This run uses the IHP SG13G2 PDK with a modified .lib file. The gates' delay, capacitance and power values were changed, so the results differ from those of the original IHP SG13G2. The other PDK files (.lef, .gds, wire RC) are unchanged.

$ cat src/rtl/counter_modn_updown.sv
// Modulo-N up/down counter with synchronous load/clear, optional saturation,
// a sticky overflow flag and a combinational cascade carry/borrow out.
module counter_modn_updown #(
  parameter int WIDTH    = 4,
  parameter int MODULO   = 16,
  parameter int SATURATE = 0
) (
  input  logic             clk,
  input  logic             reset,
  input  logic             cin,
  input  logic             up,
  input  logic             load,
  input  logic [WIDTH-1:0] d,
  input  logic             clr,
  output logic [WIDTH-1:0] q,
  output logic             cout,
  output logic             ovf
);

  if (MODULO < 2 || MODULO > (2 ** WIDTH)) begin : g_bad_modulo
    $error("counter_modn_updown: MODULO must lie in 2..2**WIDTH");
  end

  // Sized cast keeps MODULO = 2**WIDTH from truncating to zero.
  localparam logic [WIDTH-1:0] MAX_VAL = WIDTH'(MODULO - 1);

  logic [WIDTH-1:0] count_q, count_d;
  logic             ovf_q, ovf_d;
  logic [WIDTH-1:0] term_val;
  logic             at_term;

  assign term_val = up ? MAX_VAL : '0;
  assign at_term  = (count_q == term_val);

  always_comb begin
    count_d = count_q;
    ovf_d   = ovf_q;
    if (clr) begin
      count_d = '0;
      ovf_d   = 1'b0;
    end else if (load) begin
      count_d = (d > MAX_VAL) ? MAX_VAL : d;
    end else if (cin) begin
      if (at_term) begin
        ovf_d = 1'b1;
        if (SATURATE == 0) count_d = up ? '0 : MAX_VAL;
      end else begin
        count_d = up ? count_q + 1'b1 : count_q - 1'b1;
      end
    end
  end

  always_ff @(posedge clk or negedge reset) begin
    if (!reset) begin
      count_q <= '0;
      ovf_q   <= 1'b0;
    end else begin
      count_q <= count_d;
      ovf_q   <= ovf_d;
    end
  end

  // Carry fires in the cycle before the wrap edge so the next digit steps with it.
  assign cout = cin & ~clr & ~load & at_term;
  assign q    = count_q;
  assign ovf  = ovf_q;

endmodule

$ cat config.mk
export PLATFORM = ihp-sg13g2
export DESIGN_NAME = counter_modn_updown
export DESIGN_NICKNAME = d
export VERILOG_FILES = /design/src/rtl/counter_modn_updown.sv
export SDC_FILE = /design/constraint.sdc
export NUM_CORES = 1
export LEC_CHECK = 0
export ABC_AREA = 1
export BUFFER_PORTS_ARGS = -buffer_cell sg13g2_buf_4
export CAP_MARGIN = 20
export CORE_AREA = 17 17 80 83
export CTS_CLUSTER_SIZE = 5
export DETAILED_ROUTE_END_ITERATION = 6
export DIE_AREA = 0 0 97 100
export LIB_FILES = /design/modified/sg13g2_stdcell_typ_1p20V_25C.lib
export PLACE_DENSITY = 0.34
export SLEW_MARGIN = 30
export SYNTH_ARGS = -nofsm -noshare
export SYNTH_HDL_FRONTEND = slang
export SYNTH_SLANG_ARGS = --single-unit
$ cat constraint.sdc
create_clock -name clk -period 0.9 [get_ports clk]
set_input_delay 0 -clock clk [delete_from_list [all_inputs] [get_ports clk]]
set_output_delay 0 -clock clk [all_outputs]
set_load 0.02 [all_outputs]
$ cat ihp-sg13g2_excerpts/config.mk
# Excerpt of ihp-sg13g2/config.mk
# A value set with ?= is a default, which the design's own settings replace.
export DONT_USE_CELLS += \
sg13g2_lgcp_1 \
sg13g2_sighold \
sg13g2_slgcp_1 \
sg13g2_dfrbp_2
export IO_PLACER_V ?= Metal2
export IO_PLACER_H ?= Metal3
export MIN_ROUTING_LAYER    ?= Metal2
export MAX_ROUTING_LAYER    ?= Metal5
$ cat ihp-sg13g2_excerpts/tech.lef
# Excerpt of ihp-sg13g2/lef/sg13g2_tech.lef
LAYER Metal2
  TYPE ROUTING ;
  DIRECTION VERTICAL ;
  PITCH 0.48 ;
  WIDTH 0.20 ;
END Metal2
LAYER Metal3
  TYPE ROUTING ;
  DIRECTION HORIZONTAL ;
  PITCH 0.42 ;
  WIDTH 0.20 ;
END Metal3
LAYER Metal4
  TYPE ROUTING ;
  DIRECTION VERTICAL ;
  PITCH 0.48 ;
  WIDTH 0.20 ;
END Metal4
LAYER Metal5
  TYPE ROUTING ;
  DIRECTION HORIZONTAL ;
  PITCH 0.42 ;
  WIDTH 0.20 ;
END Metal5
# Excerpt of ihp-sg13g2/lef/sg13g2_stdcell.lef
SITE CoreSite
  CLASS CORE ;
  SIZE 0.48 BY 3.78 ;
END CoreSite
$ cat ihp-sg13g2_excerpts/setRC.tcl
# Excerpt of ihp-sg13g2/setRC.tcl
# kohm/um and pF/um, for estimates until the routed wires are extracted.
set_layer_rc -layer Metal2 -resistance 2.53519E-03 -capacitance 1.69121E-04
set_layer_rc -layer Metal3 -resistance 1.54329E-03 -capacitance 1.82832E-04
set_layer_rc -layer Metal4 -resistance 6.31424E-04 -capacitance 1.66454E-04
set_layer_rc -layer Metal5 -resistance 6.84051E-04 -capacitance 8.57431E-05
set_wire_rc -signal -resistance 2.07259E-03 -capacitance 1.73072E-04
set_wire_rc -clock -resistance 2.48603E-03 -capacitance 1.44812E-04
$ cat ihp-sg13g2_excerpts/modified/cells.lib
/* Modified .lib (not the original IHP SG13G2 values) */
/* An excerpt, not the whole library; the values are the modified ones that the flow read. It holds,
   for a selection of cell families, the type with the most instances after synthesis. Some cells of
   the worst setup path after synthesis are included. Some of that path's arcs have their delay
   table, with only the index points near the path's slews and loads. Further tables are examples,
   with their first few index points only. Everything else is left out. */
/* /design/modified/sg13g2_stdcell_typ_1p20V_25C.lib (modified) */
library (sg13g2_stdcell_typ_1p20V_25C) {
  delay_model : table_lookup;
  capacitive_load_unit (1,pf);
  leakage_power_unit : "1pW";
  time_unit : "1ns";
  voltage_unit : "1V";
  nom_voltage : 1.2;
  power_lut_template (POWER_7x7ds1) {
    variable_1 : input_transition_time;
    variable_2 : total_output_net_capacitance;
  }
  lu_table_template (TIMING_DELAY_7x7ds1) {
    variable_1 : input_net_transition;
    variable_2 : total_output_net_capacitance;
  }
  power_lut_template (passive_POWER_7x1ds1) {
    variable_1 : input_transition_time;
  }
  cell (sg13g2_a21oi_1) {
    area : 9.072;
    cell_leakage_power : 191.177;
    pin (Y) {
      direction : "output";
      function : "!((A1*A2)+B1)";
      timing () {
        related_pin : "A1";
        timing_sense : negative_unate;
        timing_type : combinational;
        cell_fall (TIMING_DELAY_7x7ds1) {
          index_1 ("0.0186, 0.0966");
          index_2 ("0.001, 0.0234");
          values ( \
            "0.0335641, 0.114135", \
            "0.0583377, 0.149844" \
          );
        }
      }
    }
    pin (A1) {
      direction : "input";
      capacitance : 0.00352629;
    }
    pin (A2) {
      direction : "input";
      capacitance : 0.0035679;
    }
    pin (B1) {
      direction : "input";
      capacitance : 0.0033676;
    }
  }
  cell (sg13g2_buf_16) {
    area : 45.36;
    cell_leakage_power : 1787.15;
    pin (X) {
      direction : "output";
      function : "A";
      timing () {
        related_pin : "A";
        timing_sense : positive_unate;
        timing_type : combinational;
        cell_rise (TIMING_DELAY_7x7ds1) {
          index_1 ("0.0186, 0.0966, 0.174");
          index_2 ("0.001, 0.3744");
          values ( \
            "0.0565293, 0.131241", \
            "0.0945461, 0.170464", \
            "0.119206, 0.19716" \
          );
        }
      }
    }
    pin (A) {
      direction : "input";
      capacitance : 0.0165384;
    }
  }
  cell (sg13g2_dfrbpq_1) {
    area : 48.9888;
    cell_leakage_power : 1393.71;
    pin (Q) {
      direction : "output";
      function : "IQ";
      timing () {
        related_pin : "CLK";
        timing_sense : non_unate;
        timing_type : rising_edge;
        cell_rise (TIMING_DELAY_7x7ds1) {
          index_1 ("0.0186, 0.0966, 0.174");
          index_2 ("0.0234, 0.039");
          values ( \
            "0.21934, 0.262223", \
            "0.257105, 0.300103", \
            "0.282398, 0.325384" \
          );
        }
      }
    }
    pin (CLK) {
      direction : "input";
      capacitance : 0.00240962;
      internal_power () {
        rise_power (passive_POWER_7x1ds1) {
          index_1 ("0.0186, 0.0966, 0.174");
          values ( \
            "0.00662808, 0.0063963, 0.00641214" \
          );
        }
      }
    }
    pin (D) {
      direction : "input";
      capacitance : 0.00123507;
    }
    pin (RESET_B) {
      direction : "input";
      capacitance : 0.00442539;
    }
    ff (IQ,IQN) {
      clear : "RESET_B'";
      clocked_on : "CLK";
      next_state : "D";
    }
  }
  cell (sg13g2_inv_1) {
    area : 5.4432;
    cell_leakage_power : 95.1348;
    pin (Y) {
      direction : "output";
      function : "!(A)";
    }
    pin (A) {
      direction : "input";
      capacitance : 0.00318287;
    }
  }
  cell (sg13g2_inv_4) {
    area : 10.8864;
    pin (Y) {
      direction : "output";
      function : "!(A)";
      timing () {
        related_pin : "A";
        timing_sense : negative_unate;
        timing_type : combinational;
        cell_fall (TIMING_DELAY_7x7ds1) {
          index_1 ("0.0186, 0.0966, 0.174");
          index_2 ("0.001, 0.0936");
          values ( \
            "0.0125237, 0.055528", \
            "0.0246248, 0.0906113", \
            "0.0307491, 0.116753" \
          );
        }
      }
    }
    pin (A) {
      direction : "input";
      capacitance : 0.0124554;
    }
  }
  cell (sg13g2_nand2_1) {
    area : 7.2576;
    cell_leakage_power : 124.306;
    pin (Y) {
      direction : "output";
      function : "!(A*B)";
      timing () {
        related_pin : "A";
        timing_sense : negative_unate;
        timing_type : combinational;
        cell_rise (TIMING_DELAY_7x7ds1) {
          index_1 ("0.0186, 0.0966");
          index_2 ("0.001, 0.0234, 0.039");
          values ( \
            "0.0188559, 0.072094, 0.10798", \
            "0.0362756, 0.107496, 0.144662" \
          );
        }
        cell_fall (TIMING_DELAY_7x7ds1) {
          index_1 ("0.0186, 0.0966, 0.174");
          index_2 ("0.001, 0.0234");
          values ( \
            "0.0250239, 0.103038", \
            "0.0439329, 0.137447", \
            "0.0545913, 0.166994" \
          );
        }
      }
      internal_power () {
        related_pin : "B";
        rise_power (POWER_7x7ds1) {
          index_1 ("0.0186, 0.0966, 0.174");
          index_2 ("0.001, 0.0234, 0.039");
          values ( \
            "0.00117007, 0.00125857, 0.00124377", \
            "0.00107857, 0.00117692, 0.00118003", \
            "0.00114835, 0.00113993, 0.00116218" \
          );
        }
      }
    }
    pin (A) {
      direction : "input";
      capacitance : 0.00366513;
    }
    pin (B) {
      direction : "input";
      capacitance : 0.00378221;
    }
  }
  cell (sg13g2_nor2_1) {
    area : 7.2576;
    cell_leakage_power : 131.019;
    pin (Y) {
      direction : "output";
      function : "!(A+B)";
      timing () {
        related_pin : "B";
        timing_sense : negative_unate;
        timing_type : combinational;
        cell_rise (TIMING_DELAY_7x7ds1) {
          index_1 ("0.0186, 0.0966");
          index_2 ("0.001, 0.0234");
          values ( \
            "0.034026, 0.161169", \
            "0.0559856, 0.19506" \
          );
        }
      }
    }
    pin (A) {
      direction : "input";
      capacitance : 0.00340556;
    }
    pin (B) {
      direction : "input";
      capacitance : 0.00326935;
    }
  }
  cell (sg13g2_o21ai_1) {
    area : 9.072;
    cell_leakage_power : 321.666;
    pin (Y) {
      direction : "output";
      function : "!((A1+A2)*B1)";
      timing () {
        related_pin : "A1";
        timing_sense : negative_unate;
        timing_type : combinational;
        cell_rise (TIMING_DELAY_7x7ds1) {
          index_1 ("0.0186, 0.0966, 0.174");
          index_2 ("0.001, 0.0234");
          values ( \
            "0.0494627, 0.165484", \
            "0.0705577, 0.189464", \
            "0.0842742, 0.209986" \
          );
        }
      }
      internal_power () {
        related_pin : "B1";
        rise_power (POWER_7x7ds1) {
          index_1 ("0.0186, 0.0966, 0.174");
          index_2 ("0.001, 0.0234, 0.039");
          values ( \
            "0.00153626, 0.00200214, 0.00199522", \
            "0.00139714, 0.00178803, 0.00182338", \
            "0.00153165, 0.00165681, 0.0017805" \
          );
        }
      }
    }
    pin (A1) {
      direction : "input";
      capacitance : 0.00337155;
    }
    pin (A2) {
      direction : "input";
      capacitance : 0.0033406;
    }
    pin (B1) {
      direction : "input";
      capacitance : 0.00320963;
    }
  }
}
The following results are with the modified .lib, not the original.
* After elaboration in Yosys (flattened, before gate mapping)
Index checks and enable logic that the tools add are counted.
** Word-level totals
- Logic and storage cells :: 26
- Output and inout port bits :: 6
- Input bits :: 10
- Bits in registers :: 5
** Operators by class
- Muxes and demuxes :: 11
- Reduce and logical (&&, ||, !) cells :: 4
- Add/sub/neg operators :: 2
- Bitwise logic cells :: 5
- Equality and inequality tests :: 2
** Operators with widths (number)
- $mux W4 :: 7
- $add A4 B1 Y4 const B :: 1
- $eq A4 B4 Y1 :: 1
- $mux W1 :: 4
- $reduce_bool A2 Y1 :: 2
- $sub A4 B1 Y4 const B :: 1
- $and A1 B1 Y1 :: 3
- $reduce_and A3 Y1 :: 1
- $reduce_bool A3 Y1 :: 1
- $ne A2 B1 Y1 const B :: 1
- $not A1 Y1 :: 2

* Depth between registers and ports, before layout
- Depth after elaboration :: 6
- Depth in mapped cells :: 8

* Worst setup path before layout
No wires, ideal clock.
- Path type :: register -> register
- From :: register count_q[1], in the netlist q[1]
- To :: register count_q[3], in the netlist q[3]
- Path buffers :: 0
- Stages on the path, launching flop included :: 8
- Arrival time :: 0.630 ns
- Setup slack :: 0.153 ns
- Data required time :: 0.782 ns
- Period minus slack after synthesis :: 0.747 ns
- Path through :: dfrbpq_1 -> inv_4 -> nor2_1 -> a21oi_2 -> nand2_1 -> a21oi_1 -> o21ai_1 -> nand2_1
** Between the ends
- Longest elaborated chain between the ends :: 6
- Elaborated cells between the ends (all ways) :: 8
** RTL lines
- from (decl) :: line 27 : logic [WIDTH-1:0] count_q, count_d;
- from (signal assigned) :: line 58 : count_q <= count_d;
- $sub A4 B1 Y4 / $add A4 B1 Y4 (equally long branches) :: line 48 : count_d = up ? count_q + 1'b1 : count_q - 1'b1;
- $mux W4 :: line 48
- $mux W4 * :: line 44 : if (at_term) begin
- $mux W4 * :: line 43 : end else if (cin) begin
- $mux W4 * :: line 41 : end else if (load) begin
- $mux W4 * :: line 38 : if (clr) begin
Mark *: on every way between the ends. The rest lies on a longest branch, timed or not. The select of a mux whose other input is x is not followed.
A chain may end at the register's enable or synchronous reset.

* Worst setup path after layout
- From :: register count_q[1], in the netlist q[1]
- To :: output port cout
** Between the ends
- Longest elaborated chain between the ends :: 2
** RTL lines
- $eq A4 B4 Y1 :: line 33 : assign at_term = (count_q == term_val);
- $and A1 B1 Y1 :: line 64 : assign cout = cin & ~clr & ~load & at_term;
- to (decl) :: line 16 : output logic cout,
Every way passes these cells.

* The excerpt's cells in the synthesized netlist
** Cells by type
- nand2_1 :: number 11, total area 79.8 sq um
- o21ai_1 :: number 6, total area 54.4 sq um
- inv_1 :: number 6, total area 32.7 sq um
- dfrbpq_1 :: number 5, total area 244.9 sq um
- a21oi_1 :: number 3, total area 27.2 sq um
- nor2_1 :: number 2, total area 14.5 sq um
- buf_16 :: number 1, total area 45.4 sq um
- inv_4 :: number 1, total area 10.9 sq um
- other types (12) :: number 22, total area 225.0 sq um
- total :: number 57, total area 734.8 sq um

* Cell delays on the worst setup path before layout
No wires, ideal clock.
** Launch
- Path type :: register -> register
- Launch clock arrival :: 0.0000 ns
** Arc by arc
- dfrbpq_1 :: arc CLK to Q, edge in and out rise to rise, input transition 0.0000 ns, load 0.0327 pF, cell delay 0.2358 ns
- inv_4 :: arc A to Y, edge in and out rise to fall, input transition 0.1389 ns, load 0.0134 pF, cell delay 0.0383 ns
- nor2_1 :: arc B to Y, edge in and out fall to rise, input transition 0.0272 ns, load 0.0133 pF, cell delay 0.1069 ns
- a21oi_2 :: arc B1 to Y, edge in and out rise to fall, input transition 0.1219 ns, load 0.0104 pF, cell delay 0.0518 ns
- nand2_1 :: arc A to Y, edge in and out fall to rise, input transition 0.0552 ns, load 0.0072 pF, cell delay 0.0441 ns
- a21oi_1 :: arc A1 to Y, edge in and out rise to fall, input transition 0.0404 ns, load 0.0033 pF, cell delay 0.0490 ns
- o21ai_1 :: arc A1 to Y, edge in and out fall to rise, input transition 0.0376 ns, load 0.0037 pF, cell delay 0.0688 ns
- nand2_1 :: arc A to Y, edge in and out rise to fall, input transition 0.0554 ns, load 0.0012 pF, cell delay 0.0349 ns
** End of the path
- Arrival time :: 0.6296 ns
- Data required time :: 0.7824 ns
- Setup slack :: 0.1528 ns

The following results are with the modified .lib, not the original.
==> results.cfg <==
[synth]
synthTopCellsByCount = nand2_1 (11), inv_1 (6), o21ai_1 (6)
netlist.area_leader.share_pct = 33.3
synth.area.top_cells = dfrbpq_1 (33%), nand2_1 (11%), o21ai_1 (7.4%), buf_16 (6.2%), nand2b_1 (6.2%)
yosysWarnings = 1
ys_seq_area_share_pct = 33.3
netlist_area_um2 = 735
synthesis.nets = 67
ys_seq_elements = 5
syn_avg_cell_area_um2 = 12.9
yosysTopAreaCell = dfrbpq_1
synth.most_common_cell = nand2_1
synthCells = 57
yosys_most_used_dff = dfrbpq_1
synth.distinct_cells = 20

[floorplanning]
die_w_um = 97
initial_core_util_pct = 19.5
die_h_um = 100
taps = 0
dieArea_um2 = 9700
rows = 16
ios = 16
core_area_um2 = 3770

[global_routing]
grt_util_metal2_pct = 6.66
gr-total-overflow = 0
grt_max_degree = 7
busiest_layer = Metal2
grt_pass1_vias = 457
antenna_found_initial = 0
metal4_usage_pct = 0
grt_pass1_wl_mm = 2.53
use_metal3_pct = 3.99
grt_util_all_layers_pct = 2.56

[sta]
slew_viol_final = 0
setup_violations = 0
fmaxAchievable_mhz = 1190
slew_headroom_pct = 93.8
min_period_over_period_pct = 93.3
drv_fanout = 0
timing_worst_slew_pin_value_ns = 0.156
period_needed_ns = 0.840
fin_skew_ns = 0.00314
rsz0062_at_grt = yes
whs_ns = 0.0447
hold_violations = 0

[critical_path]
r2r_slack_ns = 0.13
timing.rr.end = q[2]$_DFFE_PN0P_
criticalPathCategory = register to output port
reg2reg_from = q[2]$_DFFE_PN0P_
crit_arrival_ns = 0.84
r2r_cells = 7
cp-end-kind = output port
cp-start-kind = register
required_ns = 0.90
path_max_fanout = 3

[clock_tree]
clock-sinks = 5
clk_path_buf_depth = 2
root_buffer = buf_2
insertion_delay_ns = 0.14
cts_max_level = 1
cts.clk_slew.worst_paths_ns = 0.04
tritoncts = done
numCtsBuffers = 3

[power]
totalPowerFinal_mw = 0.480
powerDensity_nw_per_um2 = 457
vdd.ir_drop.worst_v = 0.00172
cellLeakagePower_nw = 275

[layout]
layout.nets = 96
finalNonFillerCells = 85
drive_gt1_share_pct = 41.2
n_antenna_cell = 0
synthToLayoutAreaGrowth_pct = 43.0
fin_area_um2 = 1050

[placed_design]
gp_congestion = 0.471
placed_area_um2 = 914
hpwl_mm = 1.34
dp.cells = 72
io_buffers = 15

[hold_path]
hp-class = input port to asynchronous set/reset pin

[drt]
firstDrtPassIters = 2
wl_per_cell_um = 19.0
ant_nets = 0
drc = 0
finalWirelength_mm = 1.61
vias = 415
dr.first_iter.drc_count = 6
routed_via_density = 4.88

[run]
cap_violations = 0

[outcome]
status = completed
## routing by layer
layer	part of all wire (%)	routed length [um]
Metal5	0	0
Metal4	0	0
Metal3	46	743
Metal2	54	867
## cell type report
class | instances | area, um^2
clock buffer | 4 | 36.3
sequential | 5 | 250
fill | 287 | 2720
multi-input combinational | 42 | 396
timing repair buffer | 25 | 308
inverter | 9 | 59.9
## where the power goes
group | internal [mW] | total, mW | switching [mW]
clock | 0.0656 | 0.118 | 0.0521
sequential | 0.196 | 0.212 | 0.0155
combinational | 0.0634 | 0.150 | 0.0864
## state kept, by name, indices dropped and copies added, names as in the netlist
| register | flops |
|---|---|
| q | 4 |
| ovf | 1 |
## stage by stage
stage	utilization (%)	setup slack [ns]	TNS, ns
floorplan	-	0.153	0
global placement	24.2	0.116	0
detailed placement	24.2	0.127	0
CTS	25.9	0.00975	0
global route	27.8	-0.0579	-0.0579
finish	27.8	0.0599	0
## critical path, stage by stage, from the launching register on
cell,delay (ns)
dfrbpq_2,0.20
inv_4,0.03
nand2_2,0.03
nor2b_2,0.12
nand4_1,0.12
nand2b_1,0.10
inv_2,0.03
buf_8,0.07
## cells by family after synthesis
| kind of cell | count (synthesis) | synth area share, % |
|---|---|---|
| compound gates | 10 | 13.1 |
| buf+inv | 10 | 14.1 |
| flops | 5 | 33.3 |
| simple gates | 32 | 39.5 |
## placed cells by master (no fill, tap or decap), drive strengths merged
cell type    instances
inv                  9
nand3                5
nand2               13
dfrbpq               5
buf                 28
nand4                1
a21oi                4
nor2b                2
nor3                 2
dlygate4sd3          1
o21ai                6
nor2                 3
nand2b               6
## what timing repair did
item / 4_1_cts / 5_1_grt
setup buffers: 1 / 7
endpoints found under the setup margin: 1 / 2
gates resized for setup: 1 / 6
pin swaps: 0 / 1
hold buffers: 1 / 0
endpoints found under the hold margin: 1 / 0
## how the worst max path moves through the flow
stage / slack, ns / from / end
CTS: 0.01 / q[2]$_DFFE_PN0P_ / cout
finish: 0.06 / q[1]$_DFFE_PN0P_ / cout
detailed placement: 0.13 / q[2]$_DFFE_PN0P_ / cout
global route: -0.06 / q[3]$_DFFE_PN0P_ / cout
floorplan: 0.15 / q[1]$_DFFE_PN0P_ / q[3]$_DFFE_PN0P_
global placement: 0.12 / q[2]$_DFFE_PN0P_ / cout
(Power assumes the default switching activity.)
